File: src/rtl/pa_AsyncCordic.sv
// Shared types and constants for the asynchronous CORDIC datapath.
//   dual_rail_t      : one dual-rail bit, {rail_one, rail_zero}
//   DR_NULL/ZERO/ONE : the legal codes. 2'b11 is illegal.
//   RW               : iteration-counter width. The counter issues RW+2 ctrl tokens per operand.
//   loop_sel_state_e : steering state of async_loop_select
package pa_AsyncCordic;

  typedef logic [1:0] dual_rail_t;

  localparam dual_rail_t DR_NULL = 2'b00;
  localparam dual_rail_t DR_ZERO = 2'b01;
  localparam dual_rail_t DR_ONE  = 2'b10;

  localparam int unsigned RW = 16;

  typedef enum logic [0:0] {
    LOAD = 1'b0,
    LOOP = 1'b1
  } loop_sel_state_e;

endpackage

File: src/rtl/async_completion_detect.sv
// Completion detector for a dual-rail vector.
//   data_i    : dual_rail_t[SIZE:0] vector under observation
//   all_valid : every bit carries exactly one asserted rail
//   all_null  : every bit is NULL
// Illegal 2'b11 bits count neither as valid nor as null.
module async_completion_detect
  import pa_AsyncCordic::*;
#(
  parameter int unsigned SIZE = 16
) (
  input  dual_rail_t [SIZE:0] data_i,
  output logic                all_valid,
  output logic                all_null
);

  always_comb begin
    all_valid = 1'b1;
    all_null  = 1'b1;
    for (int unsigned i = 0; i <= SIZE; i++) begin
      all_valid &= ^data_i[i];
      all_null  &= ~|data_i[i];
    end
  end

endmodule

File: src/rtl/async_loop_select.sv
// Clockless four-phase dual-rail steering stage at the CORDIC loop entry/exit.
// In LOAD it passes a fresh operand into the loop. In LOOP it waits for the counter
// token and the feedback operand. On ONE it recirculates the operand into the loop.
// On ZERO it retires the operand to the result channel and then returns to LOAD.
//   arst        : asynchronous active-low reset. All outputs go NULL/0 and the state goes to LOAD.
//   in_data_i   : fresh operand.                       in_ack_o   : its acknowledge
//   fb_data_i   : feedback operand.                    fb_ack_o   : its acknowledge
//   ctrl_i      : counter token (ONE=continue, ZERO=stop).  ctrl_ack_o : its acknowledge
//   loop_data_o : operand into the iteration stage.    loop_ack_i : its acknowledge
//   res_data_o  : retired operand.                     res_ack_i  : its acknowledge
//   err_o       : sticky illegal-code flag. It exists only when ASYNC_LOOP_SELECT_CHECK_EN is defined.
module async_loop_select
  import pa_AsyncCordic::*;
#(
  parameter int unsigned SIZE = 16
) (
  input  logic                arst,
  input  dual_rail_t [SIZE:0] in_data_i,
  output logic                in_ack_o,
  input  dual_rail_t [SIZE:0] fb_data_i,
  output logic                fb_ack_o,
  input  dual_rail_t          ctrl_i,
  output logic                ctrl_ack_o,
  output dual_rail_t [SIZE:0] loop_data_o,
  input  logic                loop_ack_i,
  output dual_rail_t [SIZE:0] res_data_o,
  input  logic                res_ack_i
`ifdef ASYNC_LOOP_SELECT_CHECK_EN
  ,
  output logic                err_o
`endif
);

  logic in_valid, in_null, fb_valid, fb_null;
  logic ctrl_valid, ctrl_null, both_valid, both_null;

  async_completion_detect #(.SIZE(SIZE)) u_in_cd (
    .data_i   (in_data_i),
    .all_valid(in_valid),
    .all_null (in_null)
  );

  async_completion_detect #(.SIZE(SIZE)) u_fb_cd (
    .data_i   (fb_data_i),
    .all_valid(fb_valid),
    .all_null (fb_null)
  );

  assign ctrl_valid = (ctrl_i == DR_ZERO) || (ctrl_i == DR_ONE);
  assign ctrl_null  = (ctrl_i == DR_NULL);
  assign both_valid = ctrl_valid & fb_valid;
  assign both_null  = ctrl_null & fb_null;

  loop_sel_state_e state_q, state_d;
  logic load_go_q, sel_cont_q, sel_stop_q, in_ack_q, fc_ack_q, retire_q;
  logic xfer_ack;

  // Every handshake element below is a generalised C-element: a set term, a reset term,
  // and otherwise hold. The set and reset terms of each element never overlap.

  // Opens the LOAD steering path once the fresh operand is complete.
  always_latch begin
    if (!arst)                            load_go_q <= 1'b0;
    else if (state_q == LOAD && in_valid) load_go_q <= 1'b1;
    else if (in_null)                     load_go_q <= 1'b0;
  end

  // Records the LOOP decision. It is held until token and feedback have both returned to NULL.
  always_latch begin
    if (!arst)                                                  sel_cont_q <= 1'b0;
    else if (state_q == LOOP && both_valid && ctrl_i == DR_ONE) sel_cont_q <= 1'b1;
    else if (both_null)                                         sel_cont_q <= 1'b0;
  end

  always_latch begin
    if (!arst)                                                   sel_stop_q <= 1'b0;
    else if (state_q == LOOP && both_valid && ctrl_i == DR_ZERO) sel_stop_q <= 1'b1;
    else if (both_null)                                          sel_stop_q <= 1'b0;
  end

  // Upstream acknowledge: C(loop_ack, completion) gated to the LOAD path.
  always_latch begin
    if (!arst)                          in_ack_q <= 1'b0;
    else if (load_go_q && loop_ack_i)   in_ack_q <= 1'b1;
    else if (!loop_ack_i && in_null)    in_ack_q <= 1'b0;
  end

  // Shared feedback/ctrl acknowledge. It falls only after both channels are NULL and the
  // chosen downstream acknowledge has dropped.
  always_latch begin
    if (!arst)                                                fc_ack_q <= 1'b0;
    else if ((sel_cont_q && loop_ack_i) ||
             (sel_stop_q && res_ack_i))                       fc_ack_q <= 1'b1;
    else if (!loop_ack_i && !res_ack_i && both_null)          fc_ack_q <= 1'b0;
  end

  // The two acks are never high together, so their OR gives exactly one falling edge per transfer.
  assign xfer_ack = in_ack_q | fc_ack_q;

  // Remembers whether the current LOOP transfer is a retirement. It is sampled while the
  // decision is still stable.
  always_ff @(posedge fc_ack_q or negedge arst) begin
    if (!arst) retire_q <= 1'b0;
    else       retire_q <= sel_stop_q;
  end

  // State register. It advances only on the final ack-low edge, when every output is NULL.
  always_ff @(negedge xfer_ack or negedge arst) begin
    if (!arst) state_q <= LOAD;
    else       state_q <= state_d;
  end

  always_comb begin
    state_d = state_q;
    unique case (state_q)
      LOAD: state_d = LOOP;
      LOOP: if (retire_q) state_d = LOAD;
      default: state_d = LOAD;
    endcase
  end

  always_comb begin
    loop_data_o = '0;
    res_data_o  = '0;
    if (state_q == LOAD) begin
      if (load_go_q) loop_data_o = in_data_i;
    end else if (sel_cont_q) begin
      loop_data_o = fb_data_i;
    end
    if (sel_stop_q) res_data_o = fb_data_i;
    in_ack_o   = in_ack_q;
    fb_ack_o   = fc_ack_q;
    ctrl_ack_o = fc_ack_q;
  end

`ifdef ASYNC_LOOP_SELECT_CHECK_EN
  logic illegal, err_q;

  always_comb begin
    illegal = (ctrl_i == 2'b11);
    for (int unsigned i = 0; i <= SIZE; i++) begin
      illegal |= (in_data_i[i] == 2'b11) | (fb_data_i[i] == 2'b11);
    end
  end

  always_latch begin
    if (!arst)        err_q <= 1'b0;
    else if (illegal) err_q <= 1'b1;
  end

  assign err_o = err_q;
`endif

endmodule
File: config.mk
export PLATFORM = ihp-sg13g2
export DESIGN_NAME = async_loop_select
export DESIGN_NICKNAME = d
export VERILOG_FILES = /design/src/rtl/pa_AsyncCordic.sv /design/src/rtl/async_completion_detect.sv /design/src/rtl/async_loop_select.sv
export SDC_FILE = /design/constraint.sdc
export NUM_CORES = 1
export LEC_CHECK = 0
export CAP_MARGIN = 20
export CORE_MARGIN = 20
export CORE_UTILIZATION = 55
export CTS_CLUSTER_DIAMETER = 150
export DETAILED_ROUTE_END_ITERATION = 6
export DONT_BUFFER_PORTS = 1
export MAX_ROUTING_LAYER = Metal4
export PLACE_DENSITY = 0.66
export SLEW_MARGIN = 20
export SYNTH_ARGS = -nofsm -noshare
export SYNTH_HDL_FRONTEND = slang
export SYNTH_SLANG_ARGS = --single-unit
export TNS_END_PERCENT = 10
File: constraint.sdc
create_clock -name vclk -period 0.8
set_clock_uncertainty 0.2 [all_clocks]
set_input_delay 0.08 -clock vclk [all_inputs]
set_output_delay 0.08 -clock vclk [all_outputs]
set_load 0.1 [all_outputs]
==> summary.md, run 1 <==
| Metric | Value |
|---|---|
| Status | `stopped before the end` |
| Fail Step | `detailed placement (3_5_place_dp)` |
| Err | `[ERROR DPL-0033] detailed placement checks failed during check placement.` |
| Die H | `104.6 um` |
| Starting Density | `59.05%` |
| Row cnt | `16` |
| Mapped cell area | `2297 um^2` |
| Ys flop type | `dlhq_1` |
| Yosys warnings | `0` |
| Post-synthesis instance total | `229` |
| Synth top area cells | `a22oi_1 (20%), and2_1 (14%), inv_1 (8.5%)` |
| Gpl congestion | `0.8180` |
| Top cell type's share of synthesized area | `19.85%` |
| # IOs | `144` |
| Synth area leader | `a22oi_1` |
| Register pins left without a clock | `7` |
| Synthesized Nets | `302` |
| Final HPWL DP | `10920 um` |
| Number of port buffers | `0` |
| Avg Synthesized Cell Area | `10.03 um^2` |
| Number of unconstrained endpoints | `10` |
| Synth cell types | `23` |
| Yosys reg bits | `7` |
| Die Wd | `104.6 um` |
[logic make-up after synthesis]
| group | Yosys count | synth area share, % |
|---|---|---|
| flops | 2 | 4.268 |
| simple gates | 107 | 43.47 |
| buf+inv | 49 | 12.65 |
| compound gates | 51 | 23.41 |
| xor+xnor | 15 | 9.485 |
| latches | 5 | 6.719 |
[Yosys cell counts (all sizes together) (2+ instances only)]
master   n
nor3     4
a22oi   42
buf     13
and2    36
nand2b   3
o21ai    2
a21oi    7
nand4    8
nand3    8
nor2    22
inv     36
nand2    3
xnor2    5
or2      2
xor2    10
dlhq     5
nor4    16
dfrbpq   2
or4      2
[through the flow]
| stage | std cells | area [um^2] | hold WS (ns) | worst slack, ns |
|---|---|---|---|---|
| floorplan | 229 | 2297 | 0.2346 | 0.07655 |
| global placement | 297 | 3874 | 0.1370 | 0.1911 |
==> run 2, diff against run 1 <==
--- a/config.mk
+++ b/config.mk
@@ -6,13 +6,11 @@
 export NUM_CORES = 1
 export LEC_CHECK = 0
 export CAP_MARGIN = 20
-export CORE_MARGIN = 20
-export CORE_UTILIZATION = 55
-export CTS_CLUSTER_DIAMETER = 150
+export CORE_AREA = 20 20 111 114
 export DETAILED_ROUTE_END_ITERATION = 6
+export DIE_AREA = 0 0 131 134
 export DONT_BUFFER_PORTS = 1
-export MAX_ROUTING_LAYER = Metal4
-export PLACE_DENSITY = 0.66
+export PLACE_DENSITY_LB_ADDON = 0.15
 export SLEW_MARGIN = 20
 export SYNTH_ARGS = -nofsm -noshare
 export SYNTH_HDL_FRONTEND = slang
==> run 2 against run 1 <==
Effect of this change:
- the run now ends clean
- area after synthesis did not move
- synthesized cell count did not move
==> summary.md, run 2 <==
| Metric | Value |
|---|---|
| Crit path from | `in_data_i[28]` |
| Post-synthesis instance total | `229` |
| Die H | `134 um` |
| Cell count after placement | `299` |
| Fill cells | `540` |
| Avg Synthesized Cell Area | `10.03 um^2` |
| Metal4 routed WL | `163 um` |
| Seq pwr | `0.0160 mW` |
| Layout net count | `374` |
| # IOs | `144` |
| Most frequent cells in the layout | `buf_8 (55), a22oi_1 (42), and2_1 (36), inv_1 (36), nor2_1 (22)` |
| VDD IR max | `0.3747 mV` |
| Post-cts resize count | `0` |
| All-Layer GR Usage | `8.015%` |
| Setup crit end kind | `primary output` |
| Synth cell types | `23` |
| Starting Density | `27.91%` |
| WL Metal2 | `6076 um` |
| Pre-CTS WS | `0.1717 ns` |
| DRT iter0 DRCs | `88` |
| Register pins left without a clock | `7` |
| Pin count of the biggest net entering global routing | `9` |
| Metal3 WL | `4471 um` |
| Final HPWL DP | `9783 um` |
| Mapped cell area | `2297 um^2` |
| Worst setup margin | `0.1744 ns` |
| Hold Crit Start | `fb_data_i[29]` |
| Int Power | `0.07444 mW` |
| Area grow syn2layout | `65.32%` |
| Fin crit period | `0.6256 ns` |
| Most common cell in the netlist | `a22oi_1` |
| Core ar. | `8230 um^2` |
| Top power group | `combinational logic` |
| Register area | `252.2 um^2` |
| Routed vias | `1885` |
| # hold bufs at CTS | `0` |
| Gpl congestion | `0.6044` |
| Hold EP | `res_data_o[29]` |
| Hold Crit Class | `input port to primary output` |
| RSZ-0062 raised after global routing | `no` |
| Number of unconstrained endpoints | `10` |
| Max-fanout violation count | `0` |
| Synth area leader | `a22oi_1` |
| Routed Antenna Nets | `0` |
| Multi-input logic area | `1755 um^2` |
| WL per Instance | `35.82 um` |
| Row cnt | `24` |
| Combinational share of power | `87.6%` |
| Critical path launch point type | `input port` |
| Cell leakage power | `312.6 nW` |
| Finish-stage setup viols | `0` |
| Pins Over Slew Limit | `0` |
| Synth top area cells | `a22oi_1 (20%), and2_1 (14%), inv_1 (8.5%)` |
| Slew HR | `65.66%` |
| Commonest non-fill, non-tap cell in the layout | `buf_8` |
| Yosys reg bits | `7` |
| Min Hold Slack | `0.1361 ns` |
| DR vias/cell | `6.304` |
| Cell area power density | `34.53 nW/um^2` |
| Ant. Diodes | `0` |
| Die Wd | `131 um` |
| Flop pwr share | `12.2%` |
| Commonest cells post-synth | `a22oi_1 (42), and2_1 (36), inv_1 (36), nor2_1 (22), nor4_1 (15)` |
| Slew @ Worst Pin | `0.8610 ns` |
| Worst EP arrival | `0.35 ns` |
| Ys flop type | `dlhq_1` |
| Hold Crit Depth | `2` |
| GR Overflow Total | `0` |
| # Max-Cap Violations | `0` |
| Drc violations | `0` |
| Synthesized Nets | `302` |
| Final hold vios | `0` |
| CP max FO | `4` |
| Power Combinational | `0.115 mW` |
| Final Non-Filler Cells | `299` |
| Tap Count | `0` |
| TritonRoute pass-1 iters | `4` |
| Share of layout cells above drive strength 1 | `23.08%` |
| Setup TNS | `0 ns` |
| Die area | `17550 um^2` |
| Post CTS Setup Buffer Count | `0` |
| CP Data Required Time | `0.52 ns` |
| Initial antenna violation count | `0` |
| Sw frac | `42.98%` |
| Number of port buffers | `0` |
| Status | `finished clean` |
| Max Freq | `1.598 GHz` |
| First-pass GRT wire length | `15230 um` |
| Top cell type's share of synthesized area | `19.85%` |
| Sw power | `0.05636 mW` |
| Vias in the first global route | `1841` |
| Yosys warnings | `0` |
| Crit Path Class | `input port to primary output` |
| Routed WL | `10710 um` |
| Final worst-path cycle share | `78.20%` |
-- run 2: worst max-delay path by stage --
stage / end / cells past startpoint
4_1_cts: loop_data_o[28] / 3
3_5_place_dp: loop_data_o[28] / 3
6_report: loop_data_o[28] / 3
5_1_grt: loop_data_o[24] / 3
3_3_place_gp: loop_data_o[19] / 3
2_1_floorplan: loop_data_o[10] / 2
-- run 2: layer usage --
metal   vias up  part of all wire, %  global-route usage (%)
Metal5        -                    0                       0
Metal4        0                  1.5                       0
Metal3       29                   42                   11.78
Metal2      915                   57                   21.70
Metal1      941                    -                       -
-- run 2: cell families (layout without fill, tap and decap cells) --
group	after synthesis	count (layout)	synth area share, %
and+or+nand+nor	107	107	43.47
AOI/OAI and AO/OA	51	51	23.41
latches	5	5	6.719
buffers and inverters	49	119	12.65
xor gates and xnor gates	15	15	9.485
DFF	2	2	4.268
-- run 2: worst max-delay path, cell delays in order --
cell	delay, ns
a22oi_1	0.08
inv_1	0.07
buf_8	0.11
-- run 2: cell type report --
| cell class | count | share of cell area [%] |
|---|---|---|
| Sequential cell | 7 | 6.641 |
| Inverter | 36 | 5.160 |
| Multi-Input combinational cell | 173 | 46.20 |
| Timing Repair Buffer | 83 | 42.00 |
-- run 2: power groups by stage --
stage / clock [mW] / sequential [mW] / combinational (mW)
after floorplan: 0 / 0.0161 / 0.0912
after global placement: 0 / 0.0160 / 0.111
after detailed placement: 0 / 0.0160 / 0.113
after CTS: 0 / 0.0160 / 0.114
after global routing: 0 / 0.0160 / 0.127
-- run 2: per-stage QoR --
stage	utilization [%]	cell area [um^2]	total power [mW]
after floorplan	-	2297	0.1073
after global placement	46.14	3798	0.1266
after detailed placement	46.14	3798	0.1289
after CTS	46.14	3798	0.1296
after global routing	46.14	3798	0.1435
final	46.14	3798	0.1311
(Power assumes the default switching activity.)
==> run 3, diff against run 2 <==
--- a/config.mk
+++ b/config.mk
@@ -5,10 +5,11 @@
 export SDC_FILE = /design/constraint.sdc
 export NUM_CORES = 1
 export LEC_CHECK = 0
+export ABC_AREA = 1
 export CAP_MARGIN = 20
-export CORE_AREA = 20 20 111 114
+export CORE_MARGIN = 20
+export CORE_UTILIZATION = 40
 export DETAILED_ROUTE_END_ITERATION = 6
-export DIE_AREA = 0 0 131 134
 export DONT_BUFFER_PORTS = 1
 export PLACE_DENSITY_LB_ADDON = 0.15
 export SLEW_MARGIN = 20
==> run 3 against run 2 <==
Effect of this change:
- sequential power decreased by 17%
- worst setup slack worse by 0.048 ns
- flip-flop and latch count unchanged
- via count is 39% higher
- synthesized cell count grew 82%
- combinational power up 140%
- critical path type unchanged
- critical endpoint is now loop_data_o[8]
- largest power group unchanged
- highest routed layer unchanged
==> summary.md, run 3 <==
| Metric | Value |
|---|---|
| TritonRoute pass-1 iters | `4` |
| Synth top area cells | `nand2_1 (33%), nor2_1 (14%), inv_1 (14%)` |
| Most frequent cells in the layout | `nand2_1 (152), buf_8 (68), nor2_1 (65)` |
| Pin count of the biggest net entering global routing | `9` |
| Cell leakage power | `218.1 nW` |
| Post-cts resize count | `0` |
| Top power group | `combinational logic` |
| Routed vias | `2611` |
| GR Overflow Total | `0` |
| Sw power | `0.1478 mW` |
| Post CTS Setup Buffer Count | `0` |
| Pins Over Slew Limit | `0` |
| Hold Crit Start | `fb_data_i[25]` |
| Combinational share of power | `95.4%` |
| Register pins left without a clock | `7` |
| Final Non-Filler Cells | `487` |
| Final worst-path cycle share | `84.23%` |
| Status | `finished clean` |
| Synth cell types | `22` |
| Gpl congestion | `0.6117` |
| Core ar. | `7929 um^2` |
| Mapped cell area | `3346 um^2` |
| Synthesized Nets | `490` |
| Drc violations | `0` |
| Die area | `17280 um^2` |
| Slew @ Worst Pin | `0.8707 ns` |
| # Max-Cap Violations | `0` |
| Worst EP arrival | `0.39 ns` |
| Avg Synthesized Cell Area | `8.023 um^2` |
| Critical path launch point type | `input port` |
| Number of port buffers | `0` |
| Pre-CTS WS | `0.1251 ns` |
| Worst setup margin | `0.1261 ns` |
| Seq pwr | `0.0132 mW` |
| WL Metal2 | `6776 um` |
| Finish-stage setup viols | `0` |
| Area grow syn2layout | `60.95%` |
| RSZ-0062 raised after global routing | `no` |
| Vias in the first global route | `2466` |
| DRT iter0 DRCs | `135` |
| Tap Count | `0` |
| Synth area leader | `nand2_1` |
| Setup crit end kind | `primary output` |
| Cell area power density | `53.51 nW/um^2` |
| Max Freq | `1.484 GHz` |
| Fin crit period | `0.6739 ns` |
| Crit Path Class | `input port to primary output` |
| Ys flop type | `dlhq_1` |
| Yosys reg bits | `7` |
| Post-synthesis instance total | `417` |
| DR vias/cell | `5.361` |
| Power Combinational | `0.275 mW` |
| Final hold vios | `0` |
| Top cell type's share of synthesized area | `32.97%` |
| Starting Density | `42.20%` |
| Ant. Diodes | `0` |
| Routed Antenna Nets | `0` |
| Flop pwr share | `4.6%` |
| Yosys warnings | `0` |
| Initial antenna violation count | `0` |
| First-pass GRT wire length | `18820 um` |
| VDD IR max | `1.226 mV` |
| Row cnt | `23` |
| WL per Instance | `26.17 um` |
| Slew HR | `65.27%` |
| Metal4 routed WL | `488 um` |
| Die Wd | `131.5 um` |
| All-Layer GR Usage | `9.756%` |
| Share of layout cells above drive strength 1 | `26.90%` |
| Sw frac | `51.29%` |
| Max-fanout violation count | `0` |
| CP max FO | `4` |
| Routed WL | `12740 um` |
| Crit path from | `fb_data_i[8]` |
| Commonest cells post-synth | `nand2_1 (152), inv_1 (86), nor2_1 (65), o21ai_1 (37), nor2_2 (19)` |
| Layout net count | `562` |
| Commonest non-fill, non-tap cell in the layout | `nand2_1` |
| Final HPWL DP | `11800 um` |
| Most common cell in the netlist | `nand2_1` |
| Number of unconstrained endpoints | `10` |
| # hold bufs at CTS | `0` |
| Cell count after placement | `487` |
| CP Data Required Time | `0.52 ns` |
| Metal3 WL | `5479 um` |
| # IOs | `144` |
| Post-layout util | `67.92%` |
| Die H | `131.5 um` |
| Hold Crit Class | `input port to primary output` |
| Int Power | `0.1401 mW` |
## run 3: final cells by class
cell class | instances | area (um^2)
flip-flops and latches | 7 | 252.2
repair buffers | 81 | 1698
fillers | 442 | 2544
inverters | 87 | 907.2
multi-input cells | 312 | 2527
## run 3: logic make-up after synthesis
logic type | Yosys count | synth area share (%)
AOI/OAI and AO/OA | 39 | 10.57
buffers and inverters | 98 | 16.92
DFF | 2 | 2.928
latches | 5 | 4.610
and+or+nand+nor | 273 | 64.97
## run 3: worst max-delay path, cell delays in order
cell and delay, ns:
inv_8 0.01, o21ai_1 0.14, buf_8 0.16
## run 3: metal layers
metal	part of all wire, %	global-route usage (%)
Metal2	53	25.85
Metal3	43	14.61
Metal4	3.8	0
Metal5	0	0
## run 3: path summary, 6_finish.rpt
path  slack [ns]             end  cells past startpoint
max         0.13  loop_data_o[8]                      3
min         0.13  res_data_o[25]                      3
## run 3: power groups by stage
stage	clock network, mW	registers, mW	logic (mW)
global placement	0	0.0132	0.262
CTS	0	0.0132	0.273
floorplan	0	0.0132	0.227
detailed placement	0	0.0132	0.272
global route	0	0.0132	0.309
## run 3: metrics by stage
stage / hold WS [ns] / instance area (um^2) / setup TNS (ns) / power [mW]
2_1_floorplan: 0.2235 / 3778 / -10.50 / 0.2399
3_5_place_dp: 0.1320 / 5385 / 0 / 0.2850
4_1_cts: 0.1326 / 5385 / 0 / 0.2861
6_report: 0.1291 / 5385 / 0 / 0.2881
5_1_grt: 0.1392 / 5385 / 0 / 0.3218
3_3_place_gp: 0.1317 / 5385 / 0 / 0.2750
